This run uses the ASAP7 PDK with modified .lib files. The gates' delay, capacitance and power values were changed, so the results differ from those of the original ASAP7. The other PDK files (.lef, .gds, wire RC) are unchanged.

$ cat config.mk
export PLATFORM = asap7
export DESIGN_NAME = key_event_classifier
export DESIGN_NICKNAME = d
export VERILOG_FILES = /design/src/rtl/key_event_classifier.sv
export SDC_FILE = /design/constraint.sdc
export NUM_CORES = 1
export LEC_CHECK = 0
export ABC_AREA = 1
export BUFFER_PORTS_ARGS = -buffer_cell BUFx2_ASAP7_75t_R
export CORE_MARGIN = 1
export CORE_UTILIZATION = 40
export CORNER = TC
export CTS_CLUSTER_DIAMETER = 20
export DETAILED_ROUTE_END_ITERATION = 12
export PLACE_DENSITY = 0.55
export SYNTH_ARGS = -nofsm -noshare
export SYNTH_HDL_FRONTEND = slang
export SYNTH_SLANG_ARGS = --single-unit
export TC_NLDM_LIB_FILES = /design/modified/asap7sc7p5t_AO_RVT_TT_nldm_211120.lib /design/modified/asap7sc7p5t_INVBUF_RVT_TT_nldm_220122.lib /design/modified/asap7sc7p5t_OA_RVT_TT_nldm_211120.lib /design/modified/asap7sc7p5t_SIMPLE_RVT_TT_nldm_211120.lib /design/modified/asap7sc7p5t_SEQ_RVT_TT_nldm_220123.lib
$ cat constraint.sdc
# times in ps, capacitances in fF
create_clock -name clk -period 475 [get_ports clk]
set_input_delay 0 -clock clk [delete_from_list [all_inputs] [get_ports clk]]
set_output_delay 0 -clock clk [all_outputs]
set_load 0.5 [all_outputs]
$ cat src/rtl/key_event_classifier.sv
// key_event_classifier: turns debounced key edges into short-press, long-press and auto-repeat pulses.
// Auto-repeat is built only when KEY_REPEAT_EN is defined; otherwise repeat_pulse is tied low.
module key_event_classifier #(
  parameter int FREQ      = 50,
  parameter int LONG_MS   = 1000,
  parameter int REPEAT_MS = 200,
  parameter int N         = 32
) (
  input  logic clk,
  input  logic rst,
  input  logic key_level,
  input  logic key_press,
  input  logic key_release,
  output logic short_press,
  output logic long_press,
  output logic repeat_pulse,
  output logic key_held
);
  localparam logic [N-1:0] TICK_END = N'(FREQ * 1000 - 1);
  localparam logic [N-1:0] LONG_END = N'(LONG_MS - 1);
`ifdef KEY_REPEAT_EN
  localparam logic [N-1:0] REP_END = N'(REPEAT_MS - 1);
  localparam bit REP_EN = 1'b1;
`else
  localparam bit REP_EN = 1'b0;
`endif

  typedef enum logic [1:0] {IDLE, PRESS, HOLD} state_t;

  state_t       state_q, state_d;
  logic [N-1:0] cyc_q, cyc_d, ms_q, ms_d;
  logic         short_d, long_d, rep_d, adv;
  logic         tick, long_hit, rep_hit;

  assign tick     = cyc_q == TICK_END;
  assign long_hit = tick && ms_q == LONG_END;
`ifdef KEY_REPEAT_EN
  assign rep_hit  = tick && ms_q == REP_END;
`else
  assign rep_hit  = 1'b0;
`endif

  // Release beats level-based abort, which beats any threshold on the same edge.
  always_comb begin
    state_d = state_q;
    short_d = 1'b0;
    long_d  = 1'b0;
    rep_d   = 1'b0;
    adv     = 1'b0;
    case (state_q)
      IDLE: if (key_press) state_d = PRESS;
      PRESS:
        if (key_release) begin
          state_d = IDLE;
          short_d = 1'b1;
        end else if (key_level) state_d = IDLE;
        else if (long_hit) begin
          state_d = HOLD;
          long_d  = 1'b1;
        end else adv = 1'b1;
      HOLD:
        if (key_release || key_level) state_d = IDLE;
        else if (rep_hit) rep_d = 1'b1;
        else adv = REP_EN;
      default: state_d = IDLE;
    endcase
    cyc_d = adv ? (tick ? '0 : cyc_q + N'(1)) : '0;
    ms_d  = adv ? (tick ? ms_q + N'(1) : ms_q) : '0;
  end

  always_ff @(posedge clk or negedge rst) begin
    if (!rst) begin
      state_q      <= IDLE;
      cyc_q        <= '0;
      ms_q         <= '0;
      short_press  <= 1'b0;
      long_press   <= 1'b0;
      repeat_pulse <= 1'b0;
      key_held     <= 1'b0;
    end else begin
      state_q      <= state_d;
      cyc_q        <= cyc_d;
      ms_q         <= ms_d;
      short_press  <= short_d;
      long_press   <= long_d;
      repeat_pulse <= rep_d;
      key_held     <= state_d != IDLE;
    end
  end
endmodule

$ cat asap7_excerpts/config.mk
# Excerpt of asap7/config.mk
# The design's config.mk overrides what is set with ?=.
export DONT_USE_CELLS          = *x1p*_ASAP7* *xp*_ASAP7*
export DONT_USE_CELLS          += SDF* ICG*
export PLACE_DENSITY ?= 0.60
export MIN_ROUTING_LAYER       ?= M2
export MIN_CLK_ROUTING_LAYER   ?= M4
export MAX_ROUTING_LAYER       ?= M7
$ cat asap7_excerpts/tech.lef
# Excerpt of asap7/lef/asap7_tech_1x_201209.lef
LAYER M2
  TYPE ROUTING ;
  DIRECTION HORIZONTAL ;
  WIDTH 0.018 ;
  PITCH 0.045 0.036 ;
END M2
LAYER M3
  TYPE ROUTING ;
  DIRECTION VERTICAL ;
  PITCH 0.036 ;
  WIDTH 0.018 ;
END M3
LAYER M4
  TYPE ROUTING ;
  DIRECTION HORIZONTAL ;
  PITCH 0.048 ;
  WIDTH 0.024 ;
END M4
LAYER M5
  TYPE ROUTING ;
  DIRECTION VERTICAL ;
  PITCH 0.048 ;
  WIDTH 0.024 ;
END M5
LAYER M6
  TYPE ROUTING ;
  DIRECTION HORIZONTAL ;
  PITCH 0.064 ;
  WIDTH 0.032 ;
END M6
LAYER M7
  TYPE ROUTING ;
  DIRECTION VERTICAL ;
  PITCH 0.064 ;
  WIDTH 0.032 ;
  TYPE ROUTING ;
  DIRECTION VERTICAL ;
END M7
# Excerpt of asap7/lef/asap7sc7p5t_28_R_1x_220121a.lef
SITE asap7sc7p5t
  CLASS CORE ;
  SIZE 0.054 BY 0.270 ;
END asap7sc7p5t
$ cat asap7_excerpts/setRC.tcl
# Excerpt of asap7/setRC.tcl
# kohm/um and fF/um, for estimates until the routed wires are extracted.
set_layer_rc -layer M2 -resistance 4.62311E-02 -capacitance 1.84542E-01
set_layer_rc -layer M3 -resistance 3.63251E-02 -capacitance 1.53955E-01
set_layer_rc -layer M4 -resistance 2.03083E-02 -capacitance 1.89434E-01
set_layer_rc -layer M5 -resistance 1.93005E-02 -capacitance 1.71593E-01
set_layer_rc -layer M6 -resistance 1.18619E-02 -capacitance 1.76146E-01
set_layer_rc -layer M7 -resistance 1.25311E-02 -capacitance 1.47030E-01
set_wire_rc -signal -resistance 3.23151E-02 -capacitance 1.73323E-01
set_wire_rc -clock -resistance 5.13971E-02 -capacitance 1.44549E-01
$ cat asap7_excerpts/modified/cells.lib
/* modified .lib: these are not the original PDK's values */
/* Excerpt of the modified library that the flow read. It holds, for a selection of cell families,
   the type with the most total area after synthesis. Some cells of the worst setup path after
   synthesis are included. Delay tables are given for some arcs of that path, cut to the rows and
   columns near its slews and loads. Where several tables fit an arc's edges, the slowest sets its
   delay; tables that set no delay on this path are left out. Further tables are examples, with
   their first few index points only. All files have the units and conditions of the first.
   Everything else is left out. */
/* /design/modified/asap7sc7p5t_AO_RVT_TT_nldm_211120.lib (modified) */
library (asap7sc7p5t_AO_RVT_TT_nldm_211120) {
  delay_model : table_lookup;
  capacitive_load_unit (1,ff);
  leakage_power_unit : "1pW";
  time_unit : "1ps";
  voltage_unit : "1V";
  input_threshold_pct_fall : 50;
  input_threshold_pct_rise : 50;
  nom_voltage : 0.7;
  output_threshold_pct_fall : 50;
  output_threshold_pct_rise : 50;
  slew_lower_threshold_pct_fall : 10;
  slew_lower_threshold_pct_rise : 10;
  slew_upper_threshold_pct_fall : 90;
  slew_upper_threshold_pct_rise : 90;
  lu_table_template (delay_template_7x7_x1) {
    variable_1 : input_net_transition;
    variable_2 : total_output_net_capacitance;
  }
  cell (AO21x1_ASAP7_75t_R) {
    area : 0.08748;
    leakage_power () {
      value : 57.0265;
    }
    pin (Y) {
      direction : output;
      function : "(A1 * A2) + (B)";
      max_capacitance : 46.08;
    }
    pin (A1) {
      direction : input;
      capacitance : 0.750634;
      rise_capacitance : 0.750634;
      fall_capacitance : 0.739097;
    }
    pin (A2) {
      direction : input;
      capacitance : 0.769527;
      rise_capacitance : 0.769527;
      fall_capacitance : 0.768973;
    }
    pin (B) {
      direction : input;
      capacitance : 0.770495;
      rise_capacitance : 0.762088;
      fall_capacitance : 0.770495;
    }
  }
  cell (AOI21x1_ASAP7_75t_R) {
    area : 0.11664;
    pin (Y) {
      direction : output;
      function : "(!A1 * !B) + (!A2 * !B)";
      max_capacitance : 23.04;
      timing () {
        related_pin : "B";
        timing_sense : negative_unate;
        timing_type : combinational;
        when : "(A1 * !A2)";
        cell_rise (delay_template_7x7_x1) {
          index_1 ("20, 40, 80, 160");
          index_2 ("5.76, 11.52, 23.04");
          values ( \
            "42.133, 69.2268, 122.986", \
            "50.2217, 77.1356, 130.935", \
            "65.5171, 93.8088, 146.889", \
            "86.3379, 123.778, 180.353" \
          );
        }
      }
    }
    pin (A1) {
      direction : input;
      capacitance : 1.5019;
      rise_capacitance : 1.48342;
      fall_capacitance : 1.5019;
    }
    pin (A2) {
      direction : input;
      capacitance : 1.30044;
      rise_capacitance : 1.30044;
      fall_capacitance : 1.29933;
    }
    pin (B) {
      direction : input;
      capacitance : 1.5314;
      rise_capacitance : 1.5314;
      fall_capacitance : 1.52874;
    }
  }
}
/* /design/modified/asap7sc7p5t_INVBUF_RVT_TT_nldm_220122.lib (modified) */
library (asap7sc7p5t_INVBUF_RVT_TT_nldm_211120) {
  lu_table_template (delay_template_7x7_x1) {
    variable_1 : input_net_transition;
    variable_2 : total_output_net_capacitance;
  }
  cell (BUFx2_ASAP7_75t_R) {
    area : 0.0729;
    leakage_power () {
      value : 132.333;
    }
    pin (Y) {
      direction : output;
      function : "A";
      max_capacitance : 92.16;
      timing () {
        related_pin : "A";
        timing_sense : positive_unate;
        timing_type : combinational;
        cell_rise (delay_template_7x7_x1) {
          index_1 ("80, 160, 320");
          index_2 ("5.76, 11.52");
          values ( \
            "68.7071, 86.5959", \
            "84.2335, 102.165", \
            "104.718, 122.745" \
          );
        }
      }
    }
    pin (A) {
      direction : input;
      capacitance : 0.523593;
      rise_capacitance : 0.523593;
      fall_capacitance : 0.523545;
    }
  }
  cell (INVx1_ASAP7_75t_R) {
    area : 0.04374;
    leakage_power () {
      value : 40.4155;
    }
    pin (Y) {
      direction : output;
      function : "!A";
      max_capacitance : 46.08;
      timing () {
        related_pin : "A";
        timing_sense : negative_unate;
        timing_type : combinational;
        cell_rise (delay_template_7x7_x1) {
          index_1 ("10, 20, 40");
          index_2 ("0.72, 1.44");
          values ( \
            "13.397, 17.8885", \
            "17.8535, 23.5136", \
            "24.1624, 31.8758" \
          );
        }
      }
    }
    pin (A) {
      direction : input;
      capacitance : 0.626127;
      rise_capacitance : 0.626127;
      fall_capacitance : 0.625843;
    }
  }
}
/* /design/modified/asap7sc7p5t_OA_RVT_TT_nldm_211120.lib (modified) */
library (asap7sc7p5t_OA_RVT_TT_nldm_211120) {
  lu_table_template (delay_template_7x7_x1) {
    variable_1 : input_net_transition;
    variable_2 : total_output_net_capacitance;
  }
  power_lut_template (power_template_7x7_x1) {
    variable_1 : input_transition_time;
    variable_2 : total_output_net_capacitance;
  }
  cell (OAI21x1_ASAP7_75t_R) {
    area : 0.11664;
    leakage_power () {
      value : 92.4561;
    }
    pin (Y) {
      direction : output;
      function : "(!A1 * !A2) + (!B)";
      max_capacitance : 46.08;
      timing () {
        related_pin : "B";
        timing_sense : negative_unate;
        timing_type : combinational;
        when : "(!A1 * A2)";
        cell_rise (delay_template_7x7_x1) {
          index_1 ("40, 80");
          index_2 ("0.72, 1.44");
          values ( \
            "14.3195, 17.6977", \
            "19.1531, 23.8487" \
          );
        }
      }
      internal_power () {
        related_pin : "B";
        when : "(!A1 * A2)";
        rise_power (power_template_7x7_x1) {
          index_1 ("5, 10, 20");
          index_2 ("0.72, 1.44, 2.88");
          values ( \
            "0.595028, 0.601419, 0.611688", \
            "0.577696, 0.589271, 0.593477", \
            "0.570164, 0.573547, 0.58689" \
          );
        }
      }
    }
    pin (A1) {
      direction : input;
      capacitance : 1.6241;
      rise_capacitance : 1.6241;
      fall_capacitance : 1.60169;
    }
    pin (A2) {
      direction : input;
      capacitance : 1.39065;
      rise_capacitance : 1.39065;
      fall_capacitance : 1.39054;
    }
    pin (B) {
      direction : input;
      capacitance : 1.82601;
      rise_capacitance : 1.82288;
      fall_capacitance : 1.82601;
    }
  }
}
/* /design/modified/asap7sc7p5t_SIMPLE_RVT_TT_nldm_211120.lib (modified) */
library (asap7sc7p5t_SIMPLE_RVT_TT_nldm_211120) {
  lu_table_template (delay_template_7x7_x1) {
    variable_1 : input_net_transition;
    variable_2 : total_output_net_capacitance;
  }
  power_lut_template (power_template_7x7_x1) {
    variable_1 : input_transition_time;
    variable_2 : total_output_net_capacitance;
  }
  cell (AND3x1_ASAP7_75t_R) {
    area : 0.08748;
    leakage_power () {
      value : 52.3952;
    }
    pin (Y) {
      direction : output;
      function : "(A * B * C)";
      max_capacitance : 46.08;
      internal_power () {
        related_pin : "C";
        rise_power (power_template_7x7_x1) {
          index_1 ("5, 10, 20");
          index_2 ("0.72, 1.44, 2.88");
          values ( \
            "0.126918, 0.132454, 0.138405", \
            "0.122744, 0.128027, 0.134013", \
            "0.116591, 0.121384, 0.124358" \
          );
        }
      }
    }
    pin (A) {
      direction : input;
      capacitance : 0.731296;
      rise_capacitance : 0.730486;
      fall_capacitance : 0.731296;
    }
    pin (B) {
      direction : input;
      capacitance : 0.685739;
      rise_capacitance : 0.685739;
      fall_capacitance : 0.670965;
    }
    pin (C) {
      direction : input;
      capacitance : 0.68484;
      rise_capacitance : 0.68484;
      fall_capacitance : 0.668703;
    }
  }
  cell (AND4x1_ASAP7_75t_R) {
    area : 0.10206;
    pin (Y) {
      direction : output;
      function : "(A * B * C * D)";
      max_capacitance : 46.08;
      timing () {
        related_pin : "B";
        timing_sense : positive_unate;
        timing_type : combinational;
        cell_rise (delay_template_7x7_x1) {
          index_1 ("20, 40, 80");
          index_2 ("2.88, 5.76");
          values ( \
            "52.1061, 67.2094", \
            "57.4253, 72.6316", \
            "65.8792, 81.3309" \
          );
        }
      }
    }
    pin (A) {
      direction : input;
      capacitance : 0.737329;
      rise_capacitance : 0.735894;
      fall_capacitance : 0.737329;
    }
    pin (B) {
      direction : input;
      capacitance : 0.685126;
      rise_capacitance : 0.685126;
      fall_capacitance : 0.67105;
    }
    pin (C) {
      direction : input;
      capacitance : 0.681137;
      rise_capacitance : 0.681137;
      fall_capacitance : 0.664752;
    }
    pin (D) {
      direction : input;
      capacitance : 0.704046;
      rise_capacitance : 0.704046;
      fall_capacitance : 0.687954;
    }
  }
  cell (NAND2x1_ASAP7_75t_R) {
    area : 0.08748;
    leakage_power () {
      value : 41.9683;
    }
    pin (Y) {
      direction : output;
      function : "(!A) + (!B)";
      max_capacitance : 46.08;
      timing () {
        related_pin : "B";
        timing_sense : negative_unate;
        timing_type : combinational;
        cell_fall (delay_template_7x7_x1) {
          index_1 ("40, 80");
          index_2 ("0.72, 1.44, 2.88, 5.76");
          values ( \
            "23.0976, 30.2496, 41.4691, 58.6309", \
            "28.6062, 38.2843, 53.7365, 77.0615" \
          );
        }
      }
    }
    pin (A) {
      direction : input;
      capacitance : 1.33675;
      rise_capacitance : 1.33675;
      fall_capacitance : 1.28786;
    }
    pin (B) {
      direction : input;
      capacitance : 1.33695;
      rise_capacitance : 1.33494;
      fall_capacitance : 1.33695;
    }
  }
  cell (NOR2x1_ASAP7_75t_R) {
    area : 0.08748;
    leakage_power () {
      value : 45.1345;
    }
    pin (Y) {
      direction : output;
      function : "(!A * !B)";
      max_capacitance : 46.08;
      timing () {
        related_pin : "A";
        timing_sense : negative_unate;
        timing_type : combinational;
        cell_rise (delay_template_7x7_x1) {
          index_1 ("5, 10");
          index_2 ("0.72, 1.44, 2.88");
          values ( \
            "14.8139, 19.2921, 28.1142", \
            "17.2138, 21.7274, 30.5953" \
          );
        }
      }
    }
    pin (A) {
      direction : input;
      capacitance : 1.23167;
      rise_capacitance : 1.1854;
      fall_capacitance : 1.23167;
    }
    pin (B) {
      direction : input;
      capacitance : 1.25113;
      rise_capacitance : 1.25113;
      fall_capacitance : 1.24809;
    }
  }
  cell (OR4x1_ASAP7_75t_R) {
    area : 0.10206;
    leakage_power () {
      value : 59.514;
    }
    pin (Y) {
      direction : output;
      function : "(A) + (B) + (C) + (D)";
      max_capacitance : 46.08;
      timing () {
        related_pin : "A";
        timing_sense : positive_unate;
        timing_type : combinational;
        cell_rise (delay_template_7x7_x1) {
          index_1 ("5, 10, 20");
          index_2 ("0.72, 1.44");
          values ( \
            "23.079, 28.3214", \
            "25.9773, 31.1948", \
            "30.9618, 36.1824" \
          );
        }
      }
    }
    pin (A) {
      direction : input;
      capacitance : 0.71541;
      rise_capacitance : 0.71541;
      fall_capacitance : 0.710998;
    }
    pin (B) {
      direction : input;
      capacitance : 0.662226;
      rise_capacitance : 0.649289;
      fall_capacitance : 0.662226;
    }
    pin (C) {
      direction : input;
      capacitance : 0.657332;
      rise_capacitance : 0.644435;
      fall_capacitance : 0.657332;
    }
    pin (D) {
      direction : input;
      capacitance : 0.680678;
      rise_capacitance : 0.66575;
      fall_capacitance : 0.680678;
    }
  }
  cell (TIEHIx1_ASAP7_75t_R) {
    area : 0.04374;
    leakage_power () {
      value : 0.68393;
    }
    pin (H) {
      direction : output;
      function : "1";
    }
  }
  cell (XOR2x2_ASAP7_75t_R) {
    area : 0.16038;
    leakage_power () {
      value : 186.65;
    }
    pin (Y) {
      direction : output;
      function : "(A * !B) + (!A * B)";
      max_capacitance : 92.16;
      timing () {
        related_pin : "A";
        timing_sense : positive_unate;
        timing_type : combinational;
        when : "!B";
        cell_rise (delay_template_7x7_x1) {
          index_1 ("5, 10");
          index_2 ("1.44, 2.88, 5.76");
          values ( \
            "34.716, 40.6036, 50.6941", \
            "36.534, 42.4176, 52.508" \
          );
        }
      }
    }
    pin (A) {
      direction : input;
      capacitance : 1.3168;
      rise_capacitance : 1.19998;
      fall_capacitance : 1.3168;
    }
    pin (B) {
      direction : input;
      capacitance : 1.39;
      rise_capacitance : 1.39;
      fall_capacitance : 1.379;
    }
  }
}
/* /design/modified/asap7sc7p5t_SEQ_RVT_TT_nldm_220123.lib (modified) */
library (asap7sc7p5t_SEQ_RVT_TT_nldm_220123) {
  lu_table_template (delay_template_7x7) {
    variable_1 : input_net_transition;
    variable_2 : total_output_net_capacitance;
  }
  power_lut_template (passive_power_template_7x1) {
    variable_1 : input_transition_time;
  }
  cell (DFFASRHQNx1_ASAP7_75t_R) {
    area : 0.37908;
    leakage_power () {
      value : 225.073;
    }
    pin (QN) {
      direction : output;
      function : "IQN";
      max_capacitance : 46.08;
      timing () {
        related_pin : "CLK";
        timing_sense : non_unate;
        timing_type : rising_edge;
        cell_fall (delay_template_7x7) {
          index_1 ("5, 10, 20");
          index_2 ("0.72, 1.44, 2.88");
          values ( \
            "58.5943, 65.109, 75.282", \
            "60.5111, 67.0408, 77.2188", \
            "64.2714, 70.8029, 80.9829" \
          );
        }
      }
    }
    pin (CLK) {
      direction : input;
      capacitance : 0.685091;
      rise_capacitance : 0.685091;
      fall_capacitance : 0.682422;
      internal_power () {
        when : "(!D * !RESETN * !SETN * !QN)";
        rise_power (passive_power_template_7x1) {
          index_1 ("5, 10");
          values ( \
            "0.349788, 0.345981" \
          );
        }
      }
    }
    pin (D) {
      direction : input;
      capacitance : 0.831285;
      rise_capacitance : 0.831285;
      fall_capacitance : 0.826957;
    }
    pin (RESETN) {
      direction : input;
      capacitance : 1.09489;
      rise_capacitance : 1.09489;
      fall_capacitance : 1.09124;
    }
    pin (SETN) {
      direction : input;
      capacitance : 1.59759;
      rise_capacitance : 1.59432;
      fall_capacitance : 1.59759;
    }
    ff (IQN,IQNN) {
      clear : "!SETN";
      clocked_on : "CLK";
      next_state : "!D";
      preset : "!RESETN";
    }
  }
}
# results with the modified .lib
---- Word-level counts from Yosys, hierarchy flattened ----
Index checks and enable logic that the tools add are counted.
Widths: inputs -> output; s select.
storage, ports and cells
  register bits after elaboration ......... 69
  bits of input ports ..................... 5
  output and inout port bits .............. 4
  logic and storage cells ................. 37
cells by class
  add/subtract/negate cells ............... 2
  eq/ne operators ......................... 5
  muxes and demuxes ....................... 20
  reductions and logical operators ........ 4
operators by type and width
  operator               number
  $mux 32                4
  $add 32x1->32 const B  2
  $eq 32x10->1 const B   1
  $eq 32x16->1 const B   1
  $mux 1                 10
  $mux 2                 5
  $pmux 2 s3             1
  $eq 2x1->1 const B     1
  $eq 2x2->1 const B     1
  $logic_not 2->1        1
  $ne 2x1->1 const B     1
  $reduce_bool 2->1      1
  $logic_and 1x1->1      1
  $logic_or 1x1->1       1

---- Longest topological paths before layout ----
  depth after elaboration ................. 7
  mapped depth ............................ 10
  gate-level depth less buffers ........... 8

---- Least setup slack after synthesis ----
No wires, ideal clock.
  path kind ............................... register to register
  start ................................... reg state_q[0]
  end ..................................... reg ms_q[20]
  setup time .............................. 30.2 ps
  arrival ................................. 419.1 ps
  required time ........................... 444.8 ps
  slack ................................... 25.7 ps
  cell stages (with the launch flop) ...... 8
  path buffers ............................ 1
  period minus slack after synthesis ...... 449.3 ps
  cells stage by stage .................... DFFASRHQNx1 > INVx1 > AND4x1 > INVx3 > AOI21x1 > BUFx2 > NAND2x1 > OAI21x1
on the way
  cells in the longest elaborated chain, start to end .. 3
  elaborated cells between the ends (all ways) .. 4
  classes of those cells .................. eq/ne (2); mux (2)
RTL lines
  item                                                    line  source
  start: declaration                                      30    state_t state_q, state_d;
  start signal: assignment                                81    state_q <= state_d;
  $eq 2x1->1 *                                            50    case (state_q)
  $mux 1 *                                                --
  $ne 2x1->1 (no source line) or $mux 32 (tied branches)  --
  end signal: assignment                                  83    ms_q <= ms_d;
  end: declaration                                        31    logic [N-1:0] cyc_q, cyc_d, ms_q, ms_d;
Every way passes the cells marked *; elsewhere a longest branch is shown, timed or not.
A chain may end at the register's enable or synchronous reset.

---- Worst setup path after layout ----
  start ................................... reg cyc_q[9]
  end ..................................... reg ms_q[24]
on the way
  cells in the longest elaborated chain, start to end .. 7
  elaborated cells between the ends (all ways) .. 8
  classes of those cells .................. eq/ne (2); mux (5); reduce/logical (1)
RTL lines
  item                                                    line  source
  start: declaration                                      31
  start signal: assignment                                82    cyc_q <= cyc_d;
  $eq 32x16->1 *                                          35    assign tick = cyc_q == TICK_END;
  $logic_and 1x1->1                                       36    assign long_hit = tick && ms_q == LONG_END;
  $mux 1                                                  57    else if (long_hit) begin
  $mux 1                                                  56    end else if (key_level) state_d = IDLE;
  $mux 1                                                  53    if (key_release) begin
  $mux 1                                                  --
  $ne 2x1->1 (no source line) or $mux 32 (tied branches)  --
Marks and branches as above.

---- Use of the excerpt's cells after synthesis ----
cells by type
  library cell                   number  area of all instances (um2)
  DFFASRHQNx1                    69      26.157
  AND3x1                         91      7.961
  OAI21x1                        32      3.732
  INVx1                          81      3.543
  NOR2x1                         33      2.887
  AO21x1                         19      1.662
  AND4x1                         16      1.633
  AOI21x1                        14      1.633
  NAND2x1                        14      1.225
  BUFx2                          14      1.021
  XOR2x2                         3       0.481
  OR4x1                          3       0.306
  TIEHIx1                        1       0.044
  types not in the excerpt (12)  132     12.480
  total                          522     64.764

---- Cell delays on the worst setup path before layout ----
No wires, ideal clock.
launch
  path kind ............................... register to register
  launch clock arrival .................... 0.0 ps
arc by arc
  library cell  arc      edges       input slew (ps)  fanout  output load (fF)  cell delay (ps)
  DFFASRHQNx1   CLK->QN  rise->fall  0.0              3       1.98              67.0
  INVx1         A->Y     fall->rise  35.5             2       1.42              29.7
  AND4x1        B->Y     rise->rise  33.9             3       3.95              61.5
  INVx3         A->Y     rise->fall  51.9             10      15.04             54.4
  AOI21x1       B->Y     fall->rise  67.0             9       7.82              70.5
  BUFx2         A->Y     rise->rise  98.6             10      8.57              81.1
  NAND2x1       B->Y     rise->fall  65.6             1       1.83              39.1
  OAI21x1       B->Y     fall->rise  47.5             1       0.83              15.8
end of the path
  arrival ................................. 419.1 ps
  required time ........................... 444.8 ps
  slack ................................... 25.7 ps

# results with the modified .lib
==> reports/results.ini <==
[die]
core_um2 = 158
die_h_um = 14.7
die_area_um2 = 217
ios = 9
rows = 46
start_util = 0.411
fp.dieW_um = 14.7

[synthesis]
syn_area_um2 = 64.8
yosys-top-cells-count = 91 x AND3x1, 85 x AND2x2, 81 x INVx1
synth-seq-cells = 69
synth.most_common_cell = AND3x1
synth_cells = 522
synth_area_leaders = DFFASRHQNx1 40%, AND3x1 12%, AND2x2 11%
yosys_warnings = 1
synth_top_area_frac = 0.404
synth-async-reset-ratio = 1.00
yosysUniqueCellTypes = 25
yosysTopAreaCell = DFFASRHQNx1
syn_area_per_cell_um2 = 0.124
yosys_most_used_dff = DFFASRHQNx1
yosysSeqAreaShare = 0.404

[placement]
pre_cts_ws_ps = 32.7
gp_congestion = 0.538
dp_hpwl_um = 933
placedCellCount = 690
io_buffers = 7

[min_path]
worstHoldPathType = in2reg
hold_path_depth = 6

[global_routing]
first_global_vias = 4250
grt_max_degree = 28
track_usage = 0.0755
grt.overflow.total = 0
grt_pass1_wl_um = 2060

[power_and_ir_drop]
p_sw_frac = 0.324
combinationalPowerShare = 0.097
internal_power_uw = 231
peakVddDrop_mv = 1.64
power.leakage_uw = 0.0396
cellPowerDensity_nw_per_um2 = 4620
clock_power_share = 0.540
power_frac_seq = 0.362
switchingPower_uw = 111

[route]
wl_m3_um = 647
wl_m4_um = 62
wl_per_cell_um = 1.74
drc_errors = 0
vias = 4517
drt_iter0_drc = 109
wirelength_um = 1250
wl_m2_um = 513
ant_nets = 0
drt-vias-per-instance = 6.29
first_pass_iters = 3

[sta]
fmax_ghz = 2.23
setup_slack_ps = 26.2
maxSlewViolCount = 0
finalCritPeriodShare = 0.945
rsz0062_at_grt = no
hold_viol = 0
fin_crit_ps = 449
worstMarginPinSlew_ps = 238
clock_skew_ps = 8.37
relSlewSlack = 0.256
finalSetupViolations = 0
finalSetupTns_ps = 0

[critical_path]
cp.required_ps = 564
critPathKind = reg2reg
startpoint_type = flip-flop
rr_worst_depth = 9
cp_data_arrival_time_ps = 538
end_kind = flip-flop
path_max_fanout = 7

[cts]
htree_levels = 3
cts_buffers = 9
clk_pin_slew_worst_paths_ps = 47
clock_sinks = 69
cts_tree = built
insertion_delay_ps = 109
clockRootBuffer = BUFx4
clockBufferDepth = 2

[status]
status = finished clean

[finish]
drive_gt1_frac = 0.286
fin_cells = 718
syn_to_final_growth_pct = 14.3
n_antenna_cell = 0
fin_nets = 626

[job]
cap_violations = 0

-- placed cells by master (no fill, tap or decap), types with 2 or more instances in the layout --
master | synthesis | routed
AOI21x1 | 14 | 14
INVx6 | 0 | 3
OR4x1 | 3 | 3
OA21x2 | 29 | 29
DFFASRHQNx1 | 69 | 69
AOI211x1 | 3 | 3
OAI21x1 | 32 | 32
INVx1 | 81 | 82
OR2x2 | 3 | 3
AND3x1 | 91 | 91
BUFx4 | 0 | 10
INVx5 | 0 | 2
NOR2x1 | 33 | 33
NAND2x1 | 14 | 14
BUFx3 | 2 | 17
AO21x1 | 19 | 19
BUFx2 | 14 | 18
BUFx6f | 2 | 4
XOR2x2 | 3 | 3
TIEHIx1 | 1 | 69
AND2x2 | 85 | 85
AND4x1 | 16 | 16
-- flip-flops by register name, indices dropped and copies added (netlist names) --
signal	flops
state_q	2
key_held	1
long_press	1
ms_q	32
short_press	1
cyc_q	32
-- final cells by class --
class                           instances  area [um^2]
Clock inverter                          6        0.598
Inverter                               83         3.67
Clock buffer                           10         1.24
Tap cell                               92         2.68
Timing Repair Buffer                   41         3.60
Fill cell                             865         83.6
Sequential cell                        69         26.2
Tie cell                               70         3.06
Multi-Input combinational cell        347         33.0
-- cells by family (layout without fill, tap and decap cells) --
family                    count (synthesis)  after routing  share of synthesized area
and+or+nand+nor                         247            247                      0.340
buffers and inverters                   104            140                     0.0851
other                                     2             70                    0.00135
DFF                                      69             69                      0.404
xor gates and xnor gates                  3              3                    0.00743
AOI/OAI and AO/OA                        97             97                      0.162
-- power groups by stage --
| stage | sequential, uW | combinational (uW) | clock [uW] |
|---|---|---|---|
| final | 124 | 33.3 | 185 |
| after detailed placement | 129 | 30.6 | 0 |
| after global routing | 124 | 35.1 | 192 |
| after global placement | 129 | 30.4 | 0 |
| after floorplan | 129 | 22.4 | 0 |
| after CTS | 124 | 33.3 | 187 |
-- through the flow --
stage | total power [uW] | area, um^2 | hold slack, ps | util
after detailed placement | 160 | 71.3 | 37.7 | 0.452
after CTS | 344 | 74.0 | 4.91 | 0.469
after global routing | 351 | 74.0 | 5.65 | 0.470
after floorplan | 151 | 67.7 | -23.7 | -
after global placement | 159 | 71.3 | 37.6 | 0.452
final | 342 | 74.0 | 10.3 | 0.470
-- metal layers --
metal / track usage / up-vias / share of wire
M6: 0 / 0 / 0
M7: 0 / - / 0
M4: 0.0135 / 20 / 0.050
M2: 0.174 / 2540 / 0.41
M3: 0.158 / 136 / 0.52
M5: 0.0216 / 0 / 0.019
M1: - / 1821 / -
-- worst max-delay path: stages, from the launching register on --
cell,delay (ps)
DFFASRHQNx1,86
NOR2x1,52
AND2x2,42
AND2x2,24
AND2x2,24
AND3x1,29
BUFx3,48
OAI21x1,53
OA21x2,42
AND2x2,26
-- repair_timing --
item,CTS,global route
endpoints found under the hold margin,30,0
setup endpoints to repair,0,1
setup buffers,0,0
gates resized for setup,0,1
hold buffers,12,0
-- path summary, 6_finish.rpt --
path | slack (ps) | endpoint | startpoint
max in group asynchronous | 364 | ms_q[5] | rst
hold reg to reg | 79 | cyc_q[13] | cyc_q[13]
setup reg to reg | 26 | ms_q[24] | cyc_q[9]
min in group asynchronous | 12 | ms_q[23] | rst
setup / recovery | 26 | ms_q[24] | cyc_q[9]
hold / removal | 10 | state_q[0] | key_press
(Power assumes the default switching activity.)
